<file path="src/rtl/tlc_phase_scheduler_if.sv">
// Host configuration bus for the phase scheduler: one write strobe, a register select and the data.
interface tlc_phase_scheduler_if #(
    parameter int CNT_W = 5
);
    logic             cfg_we;
    logic [1:0]       cfg_sel;
    logic [CNT_W-1:0] cfg_data;

    modport master (output cfg_we, output cfg_sel, output cfg_data);
    modport slave  (input  cfg_we, input  cfg_sel, input  cfg_data);
endinterface

</file>
<file path="src/rtl/tlc_phase_scheduler.sv">
// Two-road lamp phase sequencer with programmable durations, pedestrian early termination and
// emergency preemption through an all-red clearance. States: IDLE HG HY HL VG VY VL ALLRED EMG_H EMG_V.
module tlc_phase_scheduler #(
    parameter int CNT_W      = 5,
    parameter int GREEN_DEF  = 30,
    parameter int YELLOW_DEF = 5,
    parameter int LEFT_DEF   = 10,
    parameter int MING_DEF   = 8,
    parameter int CLEAR_TIME = 2
) (
    input  logic                  clk,
    input  logic                  reset,
    tlc_phase_scheduler_if.slave  cfg,
    input  logic                  ped_req_h,
    input  logic                  ped_req_v,
    input  logic                  emg_req,
    input  logic                  emg_dir,
    output logic                  Horizontal_Green,
    output logic                  Horizontal_Yellow,
    output logic                  Horizontal_Left,
    output logic                  Horizontal_Red,
    output logic                  Vertical_Green,
    output logic                  Vertical_Yellow,
    output logic                  Vertical_Left,
    output logic                  Vertical_Red,
    output logic                  walk_h,
    output logic                  walk_v,
    output logic [3:0]            state_o
);

    typedef enum logic [3:0] {
        S_IDLE   = 4'd0,
        S_HG     = 4'd1,
        S_HY     = 4'd2,
        S_HL     = 4'd3,
        S_VG     = 4'd4,
        S_VY     = 4'd5,
        S_VL     = 4'd6,
        S_ALLRED = 4'd7,
        S_EMG_H  = 4'd8,
        S_EMG_V  = 4'd9
    } state_t;

    state_t           state;
    state_t           nxt;
    logic [CNT_W-1:0] count;
    logic [CNT_W-1:0] act_dur;
    logic [CNT_W-1:0] act_ming;
    logic [CNT_W-1:0] green_dur;
    logic [CNT_W-1:0] yellow_dur;
    logic [CNT_W-1:0] left_dur;
    logic [CNT_W-1:0] ming_dur;
    logic [CNT_W-1:0] entry_dur;
    logic             ped_pend_h;
    logic             ped_pend_v;
    logic             from_v;
    logic             expired;
    logic             freeze;
    logic             entering;

    assign expired  = (count == act_dur);
    assign entering = (nxt != state);

    always_comb begin
        nxt    = state;
        freeze = 1'b0;
        case (state)
            S_IDLE: nxt = S_HG;
            S_HG: begin
                if (emg_req && emg_dir)
                    nxt = S_HY;
                else if (emg_req)
                    freeze = 1'b1;
                else if (expired || (ped_pend_v && (count >= act_ming)))
                    nxt = S_HY;
            end
            S_HY: if (expired) nxt = emg_req ? S_ALLRED : S_HL;
            // Own-direction emergency lets the left turn finish, then clears through yellow.
            S_HL: begin
                if (emg_req && emg_dir)
                    nxt = S_HY;
                else if (expired)
                    nxt = emg_req ? S_HY : S_VG;
            end
            S_VG: begin
                if (emg_req && !emg_dir)
                    nxt = S_VY;
                else if (emg_req)
                    freeze = 1'b1;
                else if (expired || (ped_pend_h && (count >= act_ming)))
                    nxt = S_VY;
            end
            S_VY: if (expired) nxt = emg_req ? S_ALLRED : S_VL;
            S_VL: begin
                if (emg_req && !emg_dir)
                    nxt = S_VY;
                else if (expired)
                    nxt = emg_req ? S_VY : S_HG;
            end
            S_ALLRED: begin
                if (expired) begin
                    if (emg_req)
                        nxt = emg_dir ? S_EMG_V : S_EMG_H;
                    else
                        nxt = from_v ? S_HG : S_VG;
                end
            end
            S_EMG_H: begin
                if (!emg_req || emg_dir)
                    nxt = S_HY;
                else
                    freeze = 1'b1;
            end
            S_EMG_V: begin
                if (!emg_req || !emg_dir)
                    nxt = S_VY;
                else
                    freeze = 1'b1;
            end
            default: nxt = S_HG;
        endcase
    end

    always_comb begin
        entry_dur = '0;
        case (nxt)
            S_HG, S_VG: entry_dur = green_dur;
            S_HY, S_VY: entry_dur = yellow_dur;
            S_HL, S_VL: entry_dur = left_dur;
            S_ALLRED:   entry_dur = CNT_W'(CLEAR_TIME);
            default:    entry_dur = '0;
        endcase
    end

    always_ff @(posedge clk) begin
        if (reset) begin
            state      <= S_IDLE;
            count      <= '0;
            act_dur    <= '0;
            act_ming   <= '0;
            green_dur  <= CNT_W'(GREEN_DEF);
            yellow_dur <= CNT_W'(YELLOW_DEF);
            left_dur   <= CNT_W'(LEFT_DEF);
            ming_dur   <= CNT_W'(MING_DEF);
            ped_pend_h <= 1'b0;
            ped_pend_v <= 1'b0;
            from_v     <= 1'b0;
            walk_h     <= 1'b0;
            walk_v     <= 1'b0;
        end else begin
            state <= nxt;
            // Durations latch on entry so a mid-phase write only shapes later phases.
            if (entering) begin
                count    <= '0;
                act_dur  <= entry_dur;
                act_ming <= ming_dur;
            end else if (!freeze && (count != {CNT_W{1'b1}})) begin
                count <= count + 1'b1;
            end

            if (nxt == S_ALLRED && state != S_ALLRED)
                from_v <= (state == S_VY);

            walk_h <= (nxt == S_HG) && ((state != S_HG) ? ped_pend_h : walk_h);
            walk_v <= (nxt == S_VG) && ((state != S_VG) ? ped_pend_v : walk_v);

            // A request arriving on the entry edge survives for the next green.
            ped_pend_h <= (((nxt == S_HG) && (state != S_HG)) ? 1'b0 : ped_pend_h) | ped_req_h;
            ped_pend_v <= (((nxt == S_VG) && (state != S_VG)) ? 1'b0 : ped_pend_v) | ped_req_v;

            if (cfg.cfg_we) begin
                case (cfg.cfg_sel)
                    2'd0: green_dur  <= cfg.cfg_data;
                    2'd1: yellow_dur <= cfg.cfg_data;
                    2'd2: left_dur   <= cfg.cfg_data;
                    default: ming_dur <= cfg.cfg_data;
                endcase
            end
        end
    end

    always_comb begin
        Horizontal_Green  = 1'b0;
        Horizontal_Yellow = 1'b0;
        Horizontal_Left   = 1'b0;
        Horizontal_Red    = 1'b0;
        Vertical_Green    = 1'b0;
        Vertical_Yellow   = 1'b0;
        Vertical_Left     = 1'b0;
        Vertical_Red      = 1'b0;
        case (state)
            S_HG, S_EMG_H: begin Horizontal_Green  = 1'b1; Vertical_Red   = 1'b1; end
            S_HY:          begin Horizontal_Yellow = 1'b1; Vertical_Red   = 1'b1; end
            S_HL:          begin Horizontal_Left   = 1'b1; Vertical_Red   = 1'b1; end
            S_VG, S_EMG_V: begin Vertical_Green    = 1'b1; Horizontal_Red = 1'b1; end
            S_VY:          begin Vertical_Yellow   = 1'b1; Horizontal_Red = 1'b1; end
            S_VL:          begin Vertical_Left     = 1'b1; Horizontal_Red = 1'b1; end
            S_ALLRED:      begin Horizontal_Red    = 1'b1; Vertical_Red   = 1'b1; end
            default: ;
        endcase
    end

    assign state_o = state;

endmodule

</file>
<file path="src/flat_wrapper.sv">
// flat-port wrapper written by rule: the top's interface ports become plain ports
module tlc_phase_scheduler_flat 
#(
    parameter int CNT_W      = 5,
    parameter int GREEN_DEF  = 30,
    parameter int YELLOW_DEF = 5,
    parameter int LEFT_DEF   = 10,
    parameter int MING_DEF   = 8,
    parameter int CLEAR_TIME = 2
)
  (clk, reset, ped_req_h, ped_req_v, emg_req, emg_dir, Horizontal_Green, Horizontal_Yellow, Horizontal_Left, Horizontal_Red, Vertical_Green, Vertical_Yellow, Vertical_Left, Vertical_Red, walk_h, walk_v, state_o, cfg_cfg_we, cfg_cfg_sel, cfg_cfg_data);
  tlc_phase_scheduler_if #(.CNT_W(CNT_W)) cfg_i ();
  input  logic clk;
  input  logic reset;
  input  logic ped_req_h;
  input  logic ped_req_v;
  input  logic emg_req;
  input  logic emg_dir;
  output logic Horizontal_Green;
  output logic Horizontal_Yellow;
  output logic Horizontal_Left;
  output logic Horizontal_Red;
  output logic Vertical_Green;
  output logic Vertical_Yellow;
  output logic Vertical_Left;
  output logic Vertical_Red;
  output logic walk_h;
  output logic walk_v;
  output logic [3:0] state_o;
  input wire logic [$bits(cfg_i.cfg_we)-1:0] cfg_cfg_we;
  input wire logic [$bits(cfg_i.cfg_sel)-1:0] cfg_cfg_sel;
  input wire logic [$bits(cfg_i.cfg_data)-1:0] cfg_cfg_data;
  assign cfg_i.cfg_we = cfg_cfg_we;
  assign cfg_i.cfg_sel = cfg_cfg_sel;
  assign cfg_i.cfg_data = cfg_cfg_data;
  tlc_phase_scheduler #(.CNT_W(CNT_W), .GREEN_DEF(GREEN_DEF), .YELLOW_DEF(YELLOW_DEF), .LEFT_DEF(LEFT_DEF), .MING_DEF(MING_DEF), .CLEAR_TIME(CLEAR_TIME)) u_core (.clk(clk), .reset(reset), .cfg(cfg_i), .ped_req_h(ped_req_h), .ped_req_v(ped_req_v), .emg_req(emg_req), .emg_dir(emg_dir), .Horizontal_Green(Horizontal_Green), .Horizontal_Yellow(Horizontal_Yellow), .Horizontal_Left(Horizontal_Left), .Horizontal_Red(Horizontal_Red), .Vertical_Green(Vertical_Green), .Vertical_Yellow(Vertical_Yellow), .Vertical_Left(Vertical_Left), .Vertical_Red(Vertical_Red), .walk_h(walk_h), .walk_v(walk_v), .state_o(state_o));
endmodule
</file>
<file path="config.mk">
export PLATFORM = asap7
export DESIGN_NAME = tlc_phase_scheduler_flat
export DESIGN_NICKNAME = d
export VERILOG_FILES = /design/src/rtl/tlc_phase_scheduler_if.sv /design/src/rtl/tlc_phase_scheduler.sv /design/src/flat_wrapper.sv
export SDC_FILE = /design/constraint.sdc
export NUM_CORES = 1
export LEC_CHECK = 0
export ABC_AREA = 1
export ABC_CLOCK_PERIOD_IN_PS = 395
export BUFFER_PORTS_ARGS = -buffer_cell BUFx2_ASAP7_75t_R
export CAP_MARGIN = 20
export CORE_MARGIN = 2
export CORE_UTILIZATION = 55
export CORNER = BC
export DETAILED_ROUTE_END_ITERATION = 10
export PLACE_DENSITY_LB_ADDON = 0.25
export SLEW_MARGIN = 15
export SYNTH_ARGS = -nofsm -noshare
export SYNTH_HDL_FRONTEND = slang
export SYNTH_SLANG_ARGS = --single-unit
</file>
<file path="constraint.sdc">
# times in ps, capacitances in fF
create_clock -name clk -period 395 [get_ports clk]
set_clock_uncertainty 20 [all_clocks]
set_input_delay 59.25 -clock clk [delete_from_list [all_inputs] [get_ports clk]]
set_output_delay 59.25 -clock clk [all_outputs]
set_load 1 [all_outputs]
</file>
# ---- After elaboration in Yosys (flattened, before gate mapping)
# Cells that the tools add are included.
dict set report op_classes {
  n_addsub 1
  multipliers 0
  div_mod_pow 0
  magnitude_cmp 1
  eq_ne 24
  shift 0
  muxes 42
  bitwise_logic 3
  n_reduce_logical 31
}
# operator n
set ops {}
lappend ops {{$mux 4} 16}
lappend ops {{$pmux 4 s9} 1}
lappend ops {{$eq 4x3->1 const B} 8}
lappend ops {{$pmux 5 s4} 1}
lappend ops {{$mux 1} 19}
lappend ops {{$eq 4x2->1 const B} 4}
lappend ops {{$mux 3} 4}
lappend ops {{$reduce_or 2->1} 6}
lappend ops {{$logic_and 1x1->1} 10}
lappend ops {{$reduce_or 5->1} 2}
lappend ops {{$eq 4x1->1 const B} 2}
lappend ops {{$eq 4x4->1 const B} 2}
lappend ops {{$ne 4x3->1 const B} 2}
lappend ops {{$reduce_and 2->1} 4}
lappend ops {{$add 5x1->5 const B} 1}
lappend ops {{$eq 5x5->1} 1}
lappend ops {{$ge 5x5->1} 1}
lappend ops {{$ne 5x5->1 const B} 1}
lappend ops {{$logic_or 1x1->1} 4}
lappend ops {{$ne 4x1->1 const B} 1}
lappend ops {{$ne 4x4->1} 1}
lappend ops {{$pmux 1 s4} 1}
lappend ops {{$logic_not 1->1} 3}
lappend ops {{$reduce_or 3->1} 1}
lappend ops {{other kinds (5)} 6}
dict set report totals {
  register_bits 44
  latchBits 0
  ramBits 0
  romBits 0
  in_bits 14
  word_cells 115
  mem_count 0
}

# ---- Depth between registers and ports, before layout
# Gate-level depths: netlist of the first run.
dict set report logic_depth {
  depth_word 11
  ltp_mapped 17
}

# ---- Worst setup path after synthesis of the first run
# OpenSTA, ideal clock, no wires.
dict set report synth_path {
  path_kind {input to register}
  from {input port emg_req}
  to {register u_core.act_ming[3]}
  arrival_time_ps 286.9
  required_ps 359.9
  path_slack_ps 73.0
  path_stages 14
  cell_sequence {BUFx3 > AND2x4 > INVx1 > OAI21x1 > NAND2x2 > AOI21x1 > INVx2 > OAI21x1 > NOR2x2 > XOR2x2 > NAND2x2 > BUFx12f > AO21x2 > NOR2x2}
}
dict set report synth_via {
  elab_chain_cells 5
}
# item line
set synth_rtl {}
lappend synth_rtl {{start: declaration} flat_wrapper.sv:17} ;# input logic emg_req;
lappend synth_rtl {{$mux 3 (tied with other cells)} tlc_phase_scheduler.sv:83} ;# nxt = emg_req ? S_HY : S_VG;
lappend synth_rtl {{$mux 4 (tied with other cells)} tlc_phase_scheduler.sv:82} ;# else if (expired)
lappend synth_rtl {{$mux 4, on equally long branches} --}
lappend synth_rtl {{$pmux 4 s9 *} tlc_phase_scheduler.sv:67} ;# case (state)
lappend synth_rtl {{$ne 4x4->1 *} tlc_phase_scheduler.sv:62} ;# assign entering = (nxt != state);
lappend synth_rtl {{end signal: assignment} tlc_phase_scheduler.sv:156} ;# act_ming <= ming_dur;
lappend synth_rtl {{end: declaration} tlc_phase_scheduler.sv:48} ;# logic [CNT_W-1:0] act_ming;
# Every way passes the cells marked *; elsewhere a longest branch is shown, timed or not.
# A chain may end at the register's enable or synchronous reset.

# ---- Final worst setup path of the first run
dict set report layout_path {
  from {register u_core.state[1], in the netlist u_core.state_o[1]}
  to {register u_core.count[0]}
}
dict set report layout_via {
  elab_chain_cells 6
}
# item line
set layout_rtl {}
lappend layout_rtl {{start: declaration} tlc_phase_scheduler.sv:44} ;# state_t state;
lappend layout_rtl {{start signal: assignment} tlc_phase_scheduler.sv:151} ;# state <= nxt;
lappend layout_rtl {{$mux 4, on equally long branches} {tlc_phase_scheduler.sv:90, tlc_phase_scheduler.sv:74}}
lappend layout_rtl {{$mux 4, on equally long branches} {tlc_phase_scheduler.sv:88, tlc_phase_scheduler.sv:72}}
lappend layout_rtl {{$mux 4, on equally long branches} {tlc_phase_scheduler.sv:86, tlc_phase_scheduler.sv:70}}
lappend layout_rtl {{$pmux 4 s9} tlc_phase_scheduler.sv:67}
lappend layout_rtl {{$ne 4x4->1} tlc_phase_scheduler.sv:62}
lappend layout_rtl {{$reduce_or 2->1 (no source line)} --}
lappend layout_rtl {{end signal: assignment} tlc_phase_scheduler.sv:158} ;# count <= count + 1'b1;
lappend layout_rtl {{end: declaration} tlc_phase_scheduler.sv:46} ;# logic [CNT_W-1:0] count;
# Several ways; a longest one is shown, not always the timed one.

==> results.md, run 1 <==
- Outcome: finished clean
- CP max FO: 15
- Drt pass-1 iters: 3
- Worst slew margin: 0.577
- Area Overhead vs Synth: 7.63%
- Max Root-Sink Buffers: 2
- Fin crit share: 0.886
- Placement Rows: 32
- Synthesized Nets: 384
- Worst-Margin Slew: 135 ps
- Gpl congestion: 0.585
- Largest family of logic cells by synthesized area: simple AND/OR/NAND/NOR gates
- Via density: 6.59
- Yosys top cell by area: DFFHQNx1
- Share of the yosys chip area belonging to registers: 0.284
- Clock sinks: 44
- Routed length per instance: 1.81 um
- PortBufs: 27
- Aggregate global routing overflow: 0
- Number of synthesis warnings: 1
- CTS tree: done
- Clock-pin transition on the worst setup and hold timing paths: 30 ps
- Unrepaired setup endpoints after global routing: false
- Worst Reg2Reg Path Length in Cells: 15
- R2R Path Start: u_core.state_o[1]
- Largest net degree at the start of global routing: 23
- Most frequent cells in the layout: INVx1, DFFHQNx1, NAND2x1, BUFx2, AO21x1
- Worst vdd ir: 4.99 mV
- Final setup fails: 0
- Starting Density: 0.583
- Final period demand of the worst path: 350 ps
- Mapped cell area: 45.1 um^2
- Tot GR Track Use: 0.0609
- Hpwl dp: 664 um
- Layout cell share with drive strength beyond 1: 0.272
- Setup crit end: u_core.count[0]
- Mean Syn Cell Area: 0.122 um^2
- Fin Setup TNS: 0 ps
- Pwr/cell area: 18800 nW/um^2
- Max Cap Violations: 0
- Simple-gate share of the synthesized area: 0.292
- Endpoint type of the worst setup path: flip-flop
- Hold Violations, Final: 0
- Post-synthesis cell type count: 35
- CORE AREA: 77.4 um^2
- Yosys top cell area share: 0.284
- H-tree Lvls: 2
- TritonCTS Buffers: 5
- First-pass GRT wire length: 1.35 mm
- Peak Freq: 2860 MHz
- Critical Path AT: 363 ps
- Top Ports: 28
- Fin. max-slew vios: 0
- Die Y: 13.1 um
- CTS resizes: 0
- Clock Latency Late Sink: 41 ps
- Clock power frac: 0.127
- Final Non-Filler Cells: 458
- Xor/xnor cell area share of the yosys netlist: 0.0323
- Nets: 407
- DP Cell Count: 450
- Seq pwr share: 0.269
- Drt total wl: 827 um
- Vias in the first global route: 2776
- Combinational share of power: 0.604
- Post-synthesis adder-cell area fraction: 0
- Complex-gate fraction of the synthesized area: 0.286
- Switching share of power: 0.482
- Synth top area cells: DFFHQNx1, AOI21x1, NAND2x1
- Die ar.: 170 um^2
- HP Class: input pin to flip-flop
- Pleak: 29.9 nW
- Post-CTS setup buffers: 0
- Ant diodes: 0
- Hold Startpoint: ped_req_h
- Psw: 441 uW
- Flops & latches, synth: 44
- Commonest non-fill, non-tap cell in the layout: INVx1
- R2r endpoint: u_core.count[0]
- Setup CP Type: flip-flop to flip-flop
- DRT antenna net count: 0
- Crit path launch: u_core.state_o[1]
- Vias: 3018
- Hold_buf cts: 0
- Detailed Route Iter0 Violations: 56
- Die width: 13.1 um
- Residual DRC count: 0
- Cells after synthesis: 370
- Register-to-register path setup slack: 45 ps
- Worst Path Required: 408 ps
- CTS root buffer: BUFx2
- Crit path launch type: flip-flop
- Int Power: 474 uW
sequential cells by signal (all words and copies together), names as in the netlist:
signal             flops
u_core.walk_h          1
u_core.green_dur       5
u_core.ming_dur        5
u_core.ped_pend_h      1
u_core.left_dur        5
u_core.act_dur         5
u_core.state_o         4
u_core.count           5
u_core.yellow_dur      5
u_core.act_ming        5
u_core.from_v          1
u_core.walk_v          1
u_core.ped_pend_v      1
metrics by stage:
step	setup WS [ps]	utilization	hold WS [ps]	total power [mW]	cell area, um^2
after floorplan	73.0	-	14.3	0.778	45.1
after detailed placement	44.5	0.614	16.2	0.806	47.6
after global placement	50.0	0.614	15.9	0.801	47.6
final	44.9	0.627	10.7	0.915	48.6
after global routing	32.9	0.627	8.07	0.949	48.6
after CTS	49.1	0.627	9.72	0.918	48.6
cells by family after synthesis:
kind of cell | after synthesis
buffers and inverters | 81
AND/OR/NAND/NOR | 120
flip-flops | 44
XOR/XNOR | 9
AO/OA/AOI/OAI | 116
critical path, stage by stage (launching register included):
cell and delay (ps):
DFFHQNx1 68, NAND2x1 23, INVx1 19, NAND2x2 15, INVx1 12, AO21x1 19
AOI21x1 10, NAND2x1 10, INVx1 9, NAND2x1 11, NOR2x2 14, OAI21x1 12
NOR2x2 21, NAND2x2 29, NOR2x1 22, AND3x1 22
routing by layer:
layer  wire (um)  track usage  part of all wire  vias up
M3           423        0.129              0.51      132
M6             0            0                 0        0
M2           331        0.136              0.40     1627
M5            13       0.0121             0.016        0
M7             0            0                 0        -
M1             -            -                 -     1241
M4            58       0.0152             0.070       18
cell type report:
cell class	instances	area, um^2
fillers	416	28.9
multi-input cells	245	27.6
flip-flops and latches	44	12.8
inverters	70	3.34
repair buffers	27	1.97
well taps	64	1.87
clock buffers	8	0.991
synthesized netlist by cell type (all sizes together):
cell type	number
OAI21	19
OA21	20
AO21	30
NAND3	10
NOR2	38
AND2	8
BUF	11
NOR3	5
OAI22	2
AOI211	3
XOR2	6
NAND2	42
AOI22	10
DFFHQN	44
INV	70
AOI21	25
OA211	5
XNOR2	3
AO22	1
AND3	17
AO32	1
worst min path at each step:
stage / endpoint / slack (ps) / cells past startpoint
3_3_place_gp: u_core.green_dur[1] / 16 / 1
4_1_cts: u_core.ped_pend_h / 10 / 2
5_1_grt: u_core.ped_pend_h / 8 / 2
2_1_floorplan: u_core.ming_dur[1] / 14 / 1
3_5_place_dp: u_core.green_dur[1] / 16 / 1
6_report: u_core.ped_pend_h / 11 / 2
power groups by stage:
stage | combinational, mW | sequential [mW] | clock [mW]
2_1_floorplan | 0.538 | 0.240 | 0
3_3_place_gp | 0.549 | 0.252 | 0
3_5_place_dp | 0.553 | 0.253 | 0
4_1_cts | 0.555 | 0.246 | 0.117
5_1_grt | 0.579 | 0.248 | 0.122
6_report | 0.553 | 0.246 | 0.116
(Power assumes the default switching activity.)
==> inputs of run 2 (changes only) <==
CORE_ASPECT_RATIO = 1.1   (was unset)
RECOVER_POWER = 25   (was unset)
==> run 2 against run 1 <==
  * Global-route usage down 0.12 points
  * Via count down 1.6%
  * Clock-buffer cell count unchanged
  * Fmax up 1.2%
  * Largest power group unchanged
  * Non-clock buffer count unchanged
  * Hold slack worse by 0.77 ps
==> results.md, run 2 (same netlist as run 1, synthesis figures left out) <==
- Die ar.: 171 um^2
- Pwr/cell area: 18800 nW/um^2
- Worst-Margin Slew: 129 ps
- Max Root-Sink Buffers: 2
- DP Area: 47.7 um^2
- CP max FO: 15
- Starting Density: 0.576
- TritonCTS Buffers: 5
- CTS root buffer: BUFx2
- Post-CTS setup buffers: 0
- Drt pass-1 iters: 4
- Detailed Route Iter0 Violations: 50
- Via density: 6.43
- Clock Latency Late Sink: 41 ps
- Area Overhead vs Synth: 7.88%
- Gpl congestion: 0.582
- Final period demand of the worst path: 346 ps
- Clock sinks: 44
- Vias in the first global route: 2896
- Clock power frac: 0.127
- Slowest CP cell: DFFHQNx1
- M3 WL post-DR: 421 um
- First-pass GRT wire length: 1.35 mm
- Critical Path AT: 359 ps
- Setup CP Type: flip-flop to flip-flop
- Crit path launch type: flip-flop
- Residual DRC count: 0
- FILL cells: 449
- Ant diodes: 0
- Die Y: 13.5 um
- Most frequent cells in the layout: INVx1, DFFHQNx1, NAND2x1, BUFx2, AO21x1
- Commonest non-fill, non-tap cell in the layout: INVx1
- Vias: 2969
- CTS resizes: 0
- Peak Freq: 2890 MHz
- DRT antenna net count: 0
- Max incr delay on CP: 67 ps
- Crit path max-delay family: simple AND/OR/NAND/NOR gates
- Nets: 407
- CORE AREA: 78.3 um^2
- Fin crit share: 0.876
- Pleak: 29.9 nW
- M2 wire length: 326 um
- Routed length per instance: 1.75 um
- Switching share of power: 0.481
- Psw: 440 uW
- Fin. max-slew vios: 0
- CP bufs+invs: 3
- H-tree Lvls: 2
- Seq pwr share: 0.269
- Worst vdd ir: 4.31 mV
- M4 routed WL: 43 um
- PortBufs: 27
- Top Ports: 28
- Aggregate global routing overflow: 0
- Unrepaired setup endpoints after global routing: false
- Layout cell share with drive strength beyond 1: 0.272
- Outcome: finished clean
- Worst slew margin: 0.597
- HP Class: input pin to flip-flop
- Finished Cell Area: 48.7 um^2
- Int Power: 474 uW
- Worst Path Required: 408 ps
- Combinational share of power: 0.604
- Top sig layer: M5
- Worst-path cell chain: NAND2x1 -> INVx1 -> NAND2x2 -> INVx1 -> AO21x1 -> AOI21x1 -> NAND2x1 -> INVx1 -> NAND2x1 -> NOR2x2 -> OAI21x1 -> NOR2x2 -> NAND2x2 -> NOR2x1 -> AND3x1
- Endpoint type of the worst setup path: flip-flop
- Hold Violations, Final: 0
- Fin Setup TNS: 0 ps
- Largest net degree at the start of global routing: 23
- Placement Rows: 34
- Hpwl dp: 660 um
- Clock-pin transition on the worst setup and hold timing paths: 30 ps
- Drt total wl: 807 um
- CTS tree: done
- Hold_buf cts: 0
- Tot GR Track Use: 0.0597
- Final setup fails: 0
- Die width: 12.6 um
- Max Cap Violations: 0
## run 2: layout make-up
type,instances,area [um^2],area share
multi-input cells,245,27.6,0.566
flip-flops and latches,44,12.8,0.264
inverters,70,3.34,0.0686
well taps,68,1.98,0.0407
repair buffers,27,1.97,0.0404
clock buffers,8,0.991,0.0204
## run 2: routing by layer
layer / vias to the layer above / track usage
M1: 1241 / -
M2: 1604 / 0.128
M3: 105 / 0.131
M4: 19 / 0.0140
M5: 0 / 0.0137
M6: 0 / 0
M7: - / 0
## run 2: final timing paths
path / from / end / slack (ps) / depth (start not counted)
max: u_core.state_o[1] / u_core.count[3] / 49 / 15
min: ped_req_v / u_core.ped_pend_v / 10 / 2
max reg2reg: u_core.state_o[1] / u_core.count[3] / 49 / 15
min reg2reg: u_core.green_dur[1] / u_core.green_dur[1] / 17 / 1
## run 2: stage by stage
step	instances	worst slack, ps	hold slack [ps]	utilization	power, mW
floorplan	370	73.0	14.3	-	0.778
global placement	454	50.0	15.9	0.609	0.803
detailed placement	454	45.0	16.1	0.609	0.806
CTS	462	52.8	9.62	0.622	0.917
global route	462	37.4	7.93	0.622	0.947
finish	462	48.9	9.93	0.622	0.913
## run 2: power groups by stage
stage	registers (mW)	logic (mW)	clock network, mW
3_5_place_dp	0.253	0.553	0
2_1_floorplan	0.240	0.538	0
6_report	0.246	0.552	0.116
5_1_grt	0.248	0.577	0.122
3_3_place_gp	0.252	0.550	0
4_1_cts	0.246	0.555	0.117
==> inputs of run 3 (changes only) <==
CAP_MARGIN = unset   (was 20)
CORE_UTILIZATION = 45   (was 55)
==> run 3 against run 2 <==
  * Sequential cell count did not move
  * Clock-buffer cell count fell by 3
  * Total power fell by 4.7%
  * First-iteration DRC count rose by 84%
  * Non-clock buffer count did not move
  * Highest routed layer unchanged
  * Design area fell by 0.66%
  * Die area rose by 15%
  * Largest power group unchanged
  * Hold slack improved by 0.58 ps
==> results.md, run 3 (same netlist as run 1, synthesis figures left out) <==
- Residual DRC count: 0
- Largest net degree at the start of global routing: 23
- H-tree Lvls: 2
- Pwr/cell area: 18000 nW/um^2
- Aggregate global routing overflow: 0
- Drt total wl: 842 um
- Max Root-Sink Buffers: 2
- CP max FO: 15
- Fin crit share: 0.873
- DRT antenna net count: 0
- Worst-path cell chain: NAND2x1 -> INVx1 -> NAND2x2 -> INVx1 -> AO21x1 -> AOI21x1 -> NAND2x1 -> INVx1 -> NAND2x1 -> NOR2x2 -> OAI21x1 -> NOR2x2 -> NAND2x2 -> NOR2x1 -> AND3x1
- Ant diodes: 0
- Worst vdd ir: 4.22 mV
- CORE AREA: 97.0 um^2
- Vias: 2987
- Drt pass-1 iters: 2
- Starting Density: 0.465
- CTS tree: done
- Tot GR Track Use: 0.0537
- Clock Latency Late Sink: 40 ps
- Setup CP Type: flip-flop to flip-flop
- Hold Violations, Final: 0
- Die ar.: 196 um^2
- CP bufs+invs: 3
- Stages on worst setup path: 15
- Clock-pin transition on the worst setup and hold timing paths: 28 ps
- M2 wire length: 360 um
- First-pass GRT wire length: 1.39 mm
- Post-CTS setup buffers: 0
- Hold Startpoint: ped_req_v
- R2r endpoint: u_core.count[0]
- Final setup fails: 0
- M3 WL post-DR: 420 um
- TritonCTS Buffers: 5
- Setup ws final: 50.3 ps
- Max Cap Violations: 0
- Vias in the first global route: 2829
- Hpwl dp: 684 um
- CTS resizes: 0
- Via density: 6.38
- CTS root buffer: BUFx2
- Outcome: finished clean
- Worst Reg2Reg Path Length in Cells: 15
- Critical Path AT: 358 ps
- Worst Path Required: 408 ps
- Die width: 13.5 um
- Hold Crit Endpoint: u_core.ped_pend_v
- Top Ports: 28
- Crit path launch type: flip-flop
- Worst-Margin Slew: 131 ps
- Hold_buf cts: 0
- Die Y: 14.5 um
- Worst hold slack: 10.5 ps
- HP Class: input pin to flip-flop
- R2R Path Start: u_core.state_o[1]
- Hold depth: 2
- Pre-CTS setup slack: 45.7 ps
- FILL cells: 516
- Peak Freq: 2900 MHz
- Detailed Route Iter0 Violations: 92
- Worst slew margin: 0.589
- PortBufs: 27
- Commonest non-fill, non-tap cell in the layout: INVx1
- Fin. max-slew vios: 0
- Placement Rows: 38
- Register-to-register path setup slack: 50 ps
- Most frequent cells in the layout: INVx1, DFFHQNx1, NAND2x1
- Total power: 871 uW
- Crit path max-delay family: simple AND/OR/NAND/NOR gates
- Unrepaired setup endpoints after global routing: false
- Area Overhead vs Synth: 7.17%
- Pleak: 29.4 nW
- Nets: 407
- Final core utilization: 0.499
- Layout cell share with drive strength beyond 1: 0.268
- Slowest CP cell: DFFHQNx1
- Endpoint type of the worst setup path: flip-flop
- Max incr delay on CP: 66 ps
- Fin Setup TNS: 0 ps
- Gpl congestion: 0.566
- M4 routed WL: 45 um
- Routed length per instance: 1.80 um
- Final period demand of the worst path: 345 ps
- Clock sinks: 44
## run 3: cell count changes in the layout (fill, tap and decap cells not counted)
cell,delta
BUFx2,-1
BUFx4f,-1
INVx3,+1
BUFx24,-1
## run 3: final cells by class
type | instances | area (um^2) | share of cell area
tap | 76 | 2.22 | 0.0458
sequential | 44 | 12.8 | 0.265
inverter | 70 | 3.34 | 0.0690
clock inverter | 1 | 0.0729 | 0.00151
timing repair buffer | 27 | 1.97 | 0.0407
multi-input combinational | 245 | 27.6 | 0.570
clock buffer | 5 | 0.365 | 0.00754
## run 3: worst max-delay path by stage
stage | start | end | slack (ps)
detailed placement | emg_req | u_core.count[0] | 46
global placement | emg_req | u_core.count[3] | 49
floorplan | emg_req | u_core.act_ming[3] | 73
CTS | u_core.state_o[1] | u_core.count[0] | 53
finish | u_core.state_o[1] | u_core.count[0] | 50
global route | u_core.state_o[1] | u_core.count[0] | 34
## run 3: worst register-to-register path, stage by stage, from the launching register on
cell and delay, ps:
DFFHQNx1 66, NAND2x1 23, INVx1 19, NAND2x2 15
INVx1 11, AO21x1 19, AOI21x1 10, NAND2x1 10
INVx1 9, NAND2x1 11, NOR2x2 15, OAI21x1 13
NOR2x2 20, NAND2x2 30, NOR2x1 25, AND3x1 22
## run 3: power by group
| group | leakage [nW] | internal, mW | switching [mW] |
|---|---|---|---|
| registers | 6.85 | 0.214 | 0.0312 |
| clock network | 0.266 | 0.0187 | 0.0534 |
| logic | 22.2 | 0.199 | 0.354 |
| total | 29.4 | 0.432 | 0.438 |
## run 3: layer usage
metal,share of wire,vias to the layer above,global-route usage
M3,0.50,116,0.107
M2,0.43,1611,0.125
M4,0.053,20,0.0149
M7,0,-,0
M5,0.019,0,0.0129
M1,-,1240,-
M6,0,0,0
## run 3: through the flow
stage	instances	area, um^2
2_1_floorplan	370	45.1
3_3_place_gp	462	47.9
3_5_place_dp	462	47.9
4_1_cts	468	48.4
5_1_grt	468	48.4
6_report	468	48.4
